[config.mk]
export PLATFORM = ihp-sg13g2
export DESIGN_NAME = ps2_rx_fifo
export DESIGN_NICKNAME = d
export VERILOG_FILES = /design/src/rtl/ps2_rx_fifo.sv
export SDC_FILE = /design/constraint.sdc
export NUM_CORES = 1
export LEC_CHECK = 0
export ABC_AREA = 0
export BUFFER_PORTS_ARGS = -buffer_cell sg13g2_buf_2
export CAP_MARGIN = 20
export CORE_ASPECT_RATIO = 1.2
export CORE_MARGIN = 24
export CORE_UTILIZATION = 54
export CTS_CLUSTER_DIAMETER = 30
export CTS_CLUSTER_SIZE = 5
export DETAILED_ROUTE_END_ITERATION = 10
export GPL_ROUTABILITY_DRIVEN = 0
export PLACE_DENSITY = 0.81
export SLEW_MARGIN = 20
export SYNTH_ARGS = -nofsm -noshare
export SYNTH_HDL_FRONTEND = slang
export SYNTH_HIERARCHICAL = 1
export SYNTH_SLANG_ARGS = --single-unit
[constraint.sdc]
create_clock -name CLK -period 1.3 [get_ports CLK]
set_input_delay 0.065 -clock CLK [delete_from_list [all_inputs] [get_ports CLK]]
set_output_delay 0.065 -clock CLK [all_outputs]
set_load 0.1 [all_outputs]
[src/rtl/ps2_rx_fifo.sv]
// PS/2 device-to-host receiver: synchronise and filter both lines, decode 11-bit frames, queue results in a FWFT FIFO.
// Define PS2_RX_TIMEOUT_EN to add a watchdog that abandons stalled frames after TIMEOUT_CYCLES.

module ps2_rx_line_filter #(
  parameter int FILTER_LEN = 8
) (
  input  logic clk,
  input  logic rst_n,
  input  logic raw,
  output logic filt
);
  logic       sync_q1, sync_q2;
  logic [7:0] stable_cnt;

  // The filtered value only follows the synchroniser after FILTER_LEN consecutive differing samples
  always_ff @(posedge clk or negedge rst_n) begin
    if (!rst_n) begin
      sync_q1    <= 1'b1;
      sync_q2    <= 1'b1;
      filt       <= 1'b1;
      stable_cnt <= '0;
    end else begin
      sync_q1 <= raw;
      sync_q2 <= sync_q1;
      if (sync_q2 == filt) begin
        stable_cnt <= '0;
      end else if (stable_cnt == 8'(FILTER_LEN - 1)) begin
        filt       <= sync_q2;
        stable_cnt <= '0;
      end else begin
        stable_cnt <= stable_cnt + 8'd1;
      end
    end
  end
endmodule

module ps2_rx_fifo #(
  parameter int FILTER_LEN     = 8,
  parameter int TIMEOUT_CYCLES = 50000,
  parameter int FIFO_DEPTH     = 4
) (
  input  logic                              CLK,
  input  logic                              RESET,
  input  logic                              CLK_MOUSE_IN,
  input  logic                              DATA_MOUSE_IN,
  input  logic                              READ_ENABLE,
  output logic [7:0]                        BYTE_READ,
  output logic [1:0]                        BYTE_ERROR_CODE,
  output logic                              BYTE_READY,
  output logic [$clog2(FIFO_DEPTH+1)-1:0]   FIFO_COUNT,
  output logic                              OVERFLOW
);
  localparam int CW = $clog2(FIFO_DEPTH + 1);
  localparam int PW = $clog2(FIFO_DEPTH);

  generate
    if (FILTER_LEN < 2 || FILTER_LEN > 255) begin : g_bad_filter
      $error("FILTER_LEN must be 2..255");
    end
    if (FIFO_DEPTH < 2 || FIFO_DEPTH > 64 || (FIFO_DEPTH & (FIFO_DEPTH - 1)) != 0) begin : g_bad_depth
      $error("FIFO_DEPTH must be a power of 2 in 2..64");
    end
    if (TIMEOUT_CYCLES < 1) begin : g_bad_timeout
      $error("TIMEOUT_CYCLES must be positive");
    end
  endgenerate

  typedef enum logic [1:0] {IDLE, DATA, PARITY, STOP} state_t;

  logic       clk_filt, data_filt, clk_prev, fall;
  state_t     state;
  logic [2:0] bit_cnt;
  logic [7:0] shift_reg;
  logic       parity_err;
  logic       wr_en;
  logic [9:0] wr_entry;

  ps2_rx_line_filter #(.FILTER_LEN(FILTER_LEN)) u_clk_filter (
    .clk(CLK), .rst_n(RESET), .raw(CLK_MOUSE_IN), .filt(clk_filt)
  );

  ps2_rx_line_filter #(.FILTER_LEN(FILTER_LEN)) u_data_filter (
    .clk(CLK), .rst_n(RESET), .raw(DATA_MOUSE_IN), .filt(data_filt)
  );

  always_ff @(posedge CLK or negedge RESET) begin
    if (!RESET) clk_prev <= 1'b1;
    else        clk_prev <= clk_filt;
  end

  assign fall = clk_prev & ~clk_filt;

`ifdef PS2_RX_TIMEOUT_EN
  localparam int TW = $clog2(TIMEOUT_CYCLES + 1);
  logic [TW-1:0] wd_cnt;
`endif

  // Frame decoder; the data line is sampled only in fall-pulse cycles
  always_ff @(posedge CLK or negedge RESET) begin
    if (!RESET) begin
      state      <= IDLE;
      bit_cnt    <= '0;
      shift_reg  <= '0;
      parity_err <= 1'b0;
`ifdef PS2_RX_TIMEOUT_EN
      wd_cnt     <= '0;
`endif
    end else if (fall) begin
`ifdef PS2_RX_TIMEOUT_EN
      wd_cnt <= '0;
`endif
      case (state)
        IDLE: begin
          if (!data_filt) begin
            state   <= DATA;
            bit_cnt <= '0;
          end
        end
        DATA: begin
          shift_reg <= {data_filt, shift_reg[7:1]};
          bit_cnt   <= bit_cnt + 3'd1;
          if (bit_cnt == 3'd7) state <= PARITY;
        end
        PARITY: begin
          parity_err <= ~(^shift_reg ^ data_filt);
          state      <= STOP;
        end
        STOP:    state <= IDLE;
        default: state <= IDLE;
      endcase
    end
`ifdef PS2_RX_TIMEOUT_EN
    else if (state != IDLE) begin
      if (wd_cnt == TW'(TIMEOUT_CYCLES - 1)) begin
        state  <= IDLE;
        wd_cnt <= '0;
      end else begin
        wd_cnt <= wd_cnt + 1'b1;
      end
    end else begin
      wd_cnt <= '0;
    end
`endif
  end

  assign wr_en    = fall && (state == STOP);
  assign wr_entry = {~data_filt, parity_err, shift_reg};

  logic [9:0]    mem [FIFO_DEPTH];
  logic [PW-1:0] rd_ptr, wr_ptr;
  logic [CW-1:0] count;
  logic          full, empty, pop, push;

  assign full  = (count == CW'(FIFO_DEPTH));
  assign empty = (count == '0);
  assign pop   = READ_ENABLE & ~empty;
  // A full FIFO still accepts a frame when the head leaves in the same cycle
  assign push  = wr_en & (~full | pop);

  always_ff @(posedge CLK) begin
    if (push) mem[wr_ptr] <= wr_entry;
  end

  always_ff @(posedge CLK or negedge RESET) begin
    if (!RESET) begin
      rd_ptr   <= '0;
      wr_ptr   <= '0;
      count    <= '0;
      OVERFLOW <= 1'b0;
    end else begin
      if (push) wr_ptr <= wr_ptr + 1'b1;
      if (pop)  rd_ptr <= rd_ptr + 1'b1;
      case ({push, pop})
        2'b10:   count <= count + 1'b1;
        2'b01:   count <= count - 1'b1;
        default: count <= count;
      endcase
      if (wr_en && full && !pop) OVERFLOW <= 1'b1;
      else if (pop)              OVERFLOW <= 1'b0;
    end
  end

  assign BYTE_READY      = ~empty;
  assign FIFO_COUNT      = count;
  assign BYTE_READ       = empty ? 8'h00 : mem[rd_ptr][7:0];
  assign BYTE_ERROR_CODE = empty ? 2'b00 : mem[rd_ptr][9:8];
endmodule

==> key figures, run 1 <==
Run status
  – Status: complete, but fails checks
  – Failing checks: max-fanout violations

Route
  – Iter 0 DRT Violations: 130
  – Drt total wl: 10.6 mm
  – Post-DRT Antenna Nets: 0
  – DRC: 0
  – WL per Instance: 24.5 µm
  – First-pass iteration count of the detailed router: 4
  – Routed vias: 2,502
  – Via density: 5.78

STA
  – Slew @ Worst Pin: 312 ps
  – Worst Skew: 4.26 ps
  – Slew Limit Headroom: 0.875
  – Min cycle time layout: 1220 ps
  – Max-fanout violation count: 1
  – Final setup viols: 0
  – Fmax: 0.822 GHz
  – Slew Limit Fails: 0
  – Final Hold Vio Count: 0
  – Period utilization: 0.936
  – TNS Setup: 0 ps

GRT
  – Initial antenna violation count: 0
  – First-pass GRT wire length: 17.3 mm
  – GR Overflow Total: 0
  – Largest net degree at the start of global routing: 17
  – GRT Util Overall: 0.0568
  – Vias in the first global route: 2,609

Die
  – Core area: 12,700 µm²
  – Ports: 20
  – Die area: 26,700 µm²
  – Tap Count: 0
  – Die Wd: 153 µm
  – Die Y-Extent: 174 µm
  – Initial Util: 0.563
  – Row count: 32

Place
  – I/O Buffers: 19
  – Placed insts: 392
  – Detailed-placement wirelength estimate: 7.59 mm
  – Placed standard-cell area: 7720 µm²

Critical path
  – Crit. End Element: primary output
  – CP required: 1240 ps
  – CP Cell Sequence: buf_16 -> mux4_1 -> nor2b_1 -> buf_4
  – Largest stage delay, worst path: 230 ps
  – Crit path max fanout: 8
  – Crit path kind: reg -> out
  – Crit path DAT: 1150 ps
  – Crit path from: rd_ptr[0]
  – Worst r2r src: u_clk_filter/filt
  – CP max-delay cell: dfrbpq_2
  – Crit start category: flop

Synthesis
  – Area leader, netlist: dfrbpq_1
  – Top-area cell type share of the netlist area: 0.581
  – Netlist cell types: 32
  – Post-Synthesis Cells: 319
  – Largest cells by area after synthesis: dfrbpq_1, mux2_1, mux4_1, xnor2_1, nand2_1
  – Seq/Total Area, Yosys: 0.581
  – Yosys reg bits: 85
  – Cell Area, Synth: 7160 µm²
  – Syn Area/Cell: 22.5 µm²
  – Yosys warns: 5

CTS
  – Skew-Pair Late Insertion Delay: 330 ps
  – Root cell of the clock tree: buf_4
  – Reg clk slew, reported paths: 30 ps
  – CTS tree: done
  – CTS Buf Count: 17
  – H-tree levels: 4
  – Max clock buf depth: 2
  – Clk sink count: 85

Final layout
  – Design Area, Final: 8460 µm²
  – NumNets Final: 425
  – Area Overhead vs Synth: 18.1%
  – Most frequent cells in the layout: dfrbpq_1, mux2_1, tiehi, buf_1, inv_1
  – Filler Cells Inserted: 595
  – Ant diodes: 0
  – Share of layout cells above drive strength 1: 0.127
  – Max reg flops: 40
  – Final core utilization: 0.665
  – Final std cells w/o fill: 433
  – Top reg by flops: mem
  – Commonest non-fill, non-tap cell in the layout: dfrbpq_1

Worst hold path
  – Hold Crit Class: reg -> reg
  – Hold path startpoint: u_clk_filter/sync_q1

Power
  – Max IR drop VDD: 7350 µV
  – Pwr dens: 737 nW/µm²
  – Leak: 0.318 µW

Flow run
  – Maximum capacitance violations: 0
## final timing paths
path / endpoint / slack, ps / cells past startpoint
setup / recovery: BYTE_READ[0] / 80 / 4
hold / removal: u_clk_filter/sync_q2 / 200 / 0
setup reg to reg: mem[3][7] / 90 / 7
hold reg to reg: u_clk_filter/sync_q2 / 200 / 0
max in group asynchronous: u_clk_filter/stable_cnt[4] / 550 / 4
min in group asynchronous: u_data_filter/stable_cnt[4] / 320 / 2
## metal layers
| layer | global-route usage | part of all wire | routed length, µm |
|---|---|---|---|
| Metal2 | 0.157 | 0.60 | 6320 |
| Metal4 | 0 | 0.019 | 204 |
| Metal3 | 0.0791 | 0.38 | 4070 |
| Metal5 | 0 | 0 | 0 |
## where the power goes
group | switching, µW | internal, µW | total [µW]
Sequential | 106 | 3740 | 3840
Combinational | 290 | 428 | 719
Clock | 681 | 987 | 1670
Total | 1080 | 5150 | 6230
## cells in the mapped netlist
| master | number |
|---|---|
| nand4_1 | 3 |
| buf_8 | 2 |
| or2_1 | 4 |
| nor2b_1 | 12 |
| o21ai_1 | 18 |
| and4_1 | 1 |
| nand2_1 | 23 |
| a221oi_1 | 2 |
| nand3_1 | 8 |
| nand2b_1 | 4 |
| and3_1 | 3 |
| tiehi | 1 |
| nor2_1 | 16 |
| and2_2 | 1 |
| a22oi_1 | 2 |
| nor2_2 | 1 |
| nor4_1 | 4 |
| a21o_1 | 1 |
| xor2_1 | 5 |
| buf_1 | 5 |
| buf_4 | 3 |
| nor3_1 | 5 |
| dfrbpq_1 | 85 |
| xnor2_1 | 18 |
| and4_2 | 2 |
| mux4_1 | 10 |
| inv_1 | 13 |
| a21oi_1 | 1 |
| and2_1 | 10 |
| buf_2 | 2 |
| mux2_1 | 52 |
| nand3b_1 | 2 |
## kinds of logic (layout without fill, tap and decap cells)
kind of cell              count (synthesis)  in the layout  share of synthesized area
AOI/OAI and AO/OA                        24             24                     0.0329
xor gates and xnor gates                 23             23                     0.0466
buffers and inverters                    25            100                     0.0301
DFF                                      85             85                      0.581
muxes                                    62             62                      0.185
other                                     1             40                    0.00101
and+or+nand+nor                          99             99                      0.123
## final cells by class
cell class,count,area [µm²],area share
Clock buffer,21,421,0.0498
Clock inverter,11,59.9,0.00708
Inverter,13,70.8,0.00837
Multi-Input combinational cell,208,2790,0.330
Sequential cell,85,4170,0.493
Tie cell,40,290,0.0343
Timing Repair Buffer,55,657,0.0777
## through the flow
stage,total power [µW],hold WS [ps],worst slack [ps]
after global placement,4550,176,151
final,6230,196,82.9
after CTS,6240,170,10.6
after global routing,6450,165,-25.7
after detailed placement,4560,176,96.0
after floorplan,4410,116,-99.3
## critical path, delay by kind of cell, from the launching register on
kind,cells,cell delay [ps]
and+or+nand+nor,1,100
DFF,1,230
buffers and inverters,2,290
muxes,1,190
## repair_timing
action,CTS,global route
resized for setup,11,10
gates cloned,0,0
pin swaps,0,2
setup endpoints to repair,8,10
endpoints found under the hold margin,8,0
hold buffers,4,0
setup buffers,0,5
No activity file was read; power rests on OpenSTA's default activity.
==> run 2, diff against run 1 <==
--- a/config.mk
+++ b/config.mk
@@ -8,14 +8,16 @@
 export ABC_AREA = 0
 export BUFFER_PORTS_ARGS = -buffer_cell sg13g2_buf_2
 export CAP_MARGIN = 20
+export CELL_PAD_IN_SITES_DETAIL_PLACEMENT = 1
+export CELL_PAD_IN_SITES_GLOBAL_PLACEMENT = 1
 export CORE_ASPECT_RATIO = 1.2
 export CORE_MARGIN = 24
-export CORE_UTILIZATION = 54
+export CORE_UTILIZATION = 46
 export CTS_CLUSTER_DIAMETER = 30
 export CTS_CLUSTER_SIZE = 5
 export DETAILED_ROUTE_END_ITERATION = 10
 export GPL_ROUTABILITY_DRIVEN = 0
-export PLACE_DENSITY = 0.81
+export PLACE_DENSITY = 0.8
 export SLEW_MARGIN = 20
 export SYNTH_ARGS = -nofsm -noshare
 export SYNTH_HDL_FRONTEND = slang
==> run 2 against run 1 <==
Net effect:
- sequential share of layout area is 0.16 points higher
- register-to-register slack better by 20 ps
- critical path depth stayed put
- clock power hardly changed
- the run still ends with max-fanout violations unresolved
- combinational power is 2% higher
==> key figures, run 2 (synthesis gave the netlist of run 1 again) <==
Final layout
  – Max reg flops: 40 (unchanged)
  – Ant diodes: 0 (unchanged)
  – Top reg by flops: mem (unchanged)
  – Final core utilization: 0.560 (was 0.665)
  – Final std cells w/o fill: 428 (was 433)
  – Most frequent cells in the layout: dfrbpq_1, mux2_1, tiehi, buf_8, inv_1 (was dfrbpq_1, mux2_1, tiehi, buf_1, inv_1)
  – Commonest non-fill, non-tap cell in the layout: dfrbpq_1 (unchanged)
  – NumNets Final: 424 (was 425)
  – Design Area, Final: 8430 µm² (was 8460 µm²)
  – Share of layout cells above drive strength 1: 0.129 (was 0.127)
  – Area Overhead vs Synth: 17.7% (was 18.1%)

GRT
  – Vias in the first global route: 2,686 (was 2,609)
  – First-pass GRT wire length: 17.9 mm (was 17.3 mm)
  – GRT Util Overall: 0.0531 (was 0.0568)
  – Largest net degree at the start of global routing: 17 (unchanged)
  – GR Overflow Total: 0 (unchanged)
  – Initial antenna violation count: 0 (unchanged)

Power
  – Clock share of power: 0.264 (was 0.268)
  – Combinational power share: 0.118 (was 0.115)
  – Switch Pwr: 1080 µW (about the same)
  – Internal power: 5110 µW (was 5150 µW)
  – Pwr dens: 735 nW/µm² (was 737 nW/µm²)
  – Leak: 0.428 µW (was 0.318 µW)
  – Sw frac: 0.175 (was 0.173)
  – Max IR drop VDD: 6590 µV (was 7350 µV)
  – Sequential power share: 0.618 (was 0.617)

Worst hold path
  – Hold Crit Class: reg -> reg (unchanged)

STA
  – Final setup viols: 0 (unchanged)
  – Worst Skew: 3.60 ps (was 4.26 ps)
  – Period utilization: 0.966 (was 0.936)
  – Slew Limit Fails: 0 (unchanged)
  – Final Hold Vio Count: 0 (unchanged)
  – Fmax: 0.796 GHz (was 0.822 GHz)
  – Slew @ Worst Pin: 326 ps (was 312 ps)
  – Min cycle time layout: 1260 ps (was 1220 ps)
  – Hold_ws: 197 ps (was 196 ps)
  – Slew Limit Headroom: 0.870 (was 0.875)
  – Fin worst setup slack: 43.8 ps (was 82.9 ps)
  – Max-fanout violation count: 1 (unchanged)

Die
  – Die Wd: 162 µm (was 153 µm)
  – Row count: 35 (was 32)
  – Initial Util: 0.476 (was 0.563)
  – Die Y-Extent: 185 µm (was 174 µm)
  – Die area: 29,900 µm² (was 26,700 µm²)
  – Tap Count: 0 (unchanged)
  – Ports: 20 (unchanged)
  – Core area: 15,100 µm² (was 12,700 µm²)

Route
  – Metal3 WL post-DR: 4.12 mm (was 4.07 mm)
  – Metal2 WL: 6.77 mm (was 6.32 mm)
  – Metal4 WL: 102 µm (was 204 µm)
  – Via density: 5.71 (was 5.78)
  – Drt total wl: 11.0 mm (was 10.6 mm)
  – Routed vias: 2,446 (was 2,502)
  – First-pass iteration count of the detailed router: 4 (unchanged)
  – DRC: 0 (unchanged)
  – Iter 0 DRT Violations: 100 (was 130)
  – Post-DRT Antenna Nets: 0 (unchanged)
  – WL per Instance: 25.7 µm (was 24.5 µm)

Critical path
  – Crit path max fanout: 4 (was 8)
  – Crit path DAT: 1190 ps (was 1150 ps)
  – Crit. End Element: primary output (unchanged)
  – CP max-delay cell: buf_2 (was dfrbpq_2)
  – Largest stage delay, worst path: 240 ps (was 230 ps)
  – CP Cell Sequence: buf_1 -> mux4_1 -> nor2b_1 -> buf_2 (was buf_16 -> mux4_1 -> nor2b_1 -> buf_4)
  – CP required: 1240 ps (about the same)
  – Crit start category: flop (unchanged)
  – Crit path kind: reg -> out (unchanged)

Run status
  – Failing checks: max-fanout violations (unchanged)
  – Status: complete, but fails checks (unchanged)

CTS
  – Max clock buf depth: 2 (unchanged)
  – CTS tree: done (unchanged)
  – Root cell of the clock tree: buf_4 (unchanged)
  – Skew-Pair Late Insertion Delay: 340 ps (was 330 ps)
  – Clk sink count: 85 (unchanged)
  – CTS Buf Count: 17 (unchanged)
  – Reg clk slew, reported paths: 30 ps (about the same)
  – H-tree levels: 4 (unchanged)

Place
  – I/O Buffers: 19 (unchanged)
  – DP Worst Slack: 60.4 ps (was 96.0 ps)
  – Detailed-placement wirelength estimate: 7.98 mm (was 7.59 mm)
  – Placed insts: 390 (was 392)
  – Placed standard-cell area: 7720 µm² (about the same)

Flow run
  – Maximum capacitance violations: 0 (unchanged)
-- run 2: cell types whose count changed in the layout (fill, tap and decap cells not counted) --
cell and change:
buf_16 -1, buf_2 -2, and3_2 +1, buf_1 -4
and3_1 -1, buf_8 +4, buf_4 -2
-- run 2: stage by stage --
step                      TNS [ps]  power, µW
after CTS                        0       6230
after floorplan               -794       4410
after global placement           0       4550
final                            0       6200
after global routing         -46.5       6430
after detailed placement         0       4570
-- run 2: area by class of cell --
cell class                 count  area [µm²]
multi-input combinational    208        2790
sequential                    85        4170
fill                         921        6620
inverter                      13        70.8
clock inverter                11        59.9
tie                           40         290
timing repair buffer          54         659
clock buffer                  17         392
-- run 2: power by group through the flow --
stage	clock [µW]	combinational (µW)	sequential, µW
final	1640	734	3830
after floorplan	0	570	3840
after global routing	1790	802	3850
after detailed placement	0	694	3880
after CTS	1680	706	3840
after global placement	0	680	3870
-- run 2: metal layers --
metal   share of wire  vias up  GRT usage
Metal3           0.38       13     0.0744
Metal4         0.0093        0   0.000760
Metal1              -     1359          -
Metal2           0.62     1074      0.146
Metal5              0        -          0
-- run 2: what timing repair did --
item,4_1_cts,5_1_grt
cloned,0,0
setup endpoints to repair,9,13
resized for setup,9,13
hold endpoints to repair,5,0
pin swaps,0,1
setup buffers,0,6
hold buffers,4,0
-- run 2: path summary, 6_finish.rpt --
check / start / cells past startpoint / slack [ps] / to
min reg2reg: u_data_filter/sync_q1 / 0 / 200 / u_data_filter/sync_q2
min: u_data_filter/sync_q1 / 0 / 200 / u_data_filter/sync_q2
max: rd_ptr[0] / 4 / 40 / BYTE_ERROR_CODE[1]
max in group asynchronous: RESET / 3 / 670 / u_clk_filter/stable_cnt[7]
min in group asynchronous: RESET / 2 / 340 / u_data_filter/filt
max reg2reg: FIFO_COUNT[0] / 5 / 110 / mem[0][5]
-- run 2: critical path, delay by kind of cell, from the launching register on --
kind	cells	cell delay [ps]
simple gates	1	120
mux	1	200
buf+inv	2	330
flops	1	200
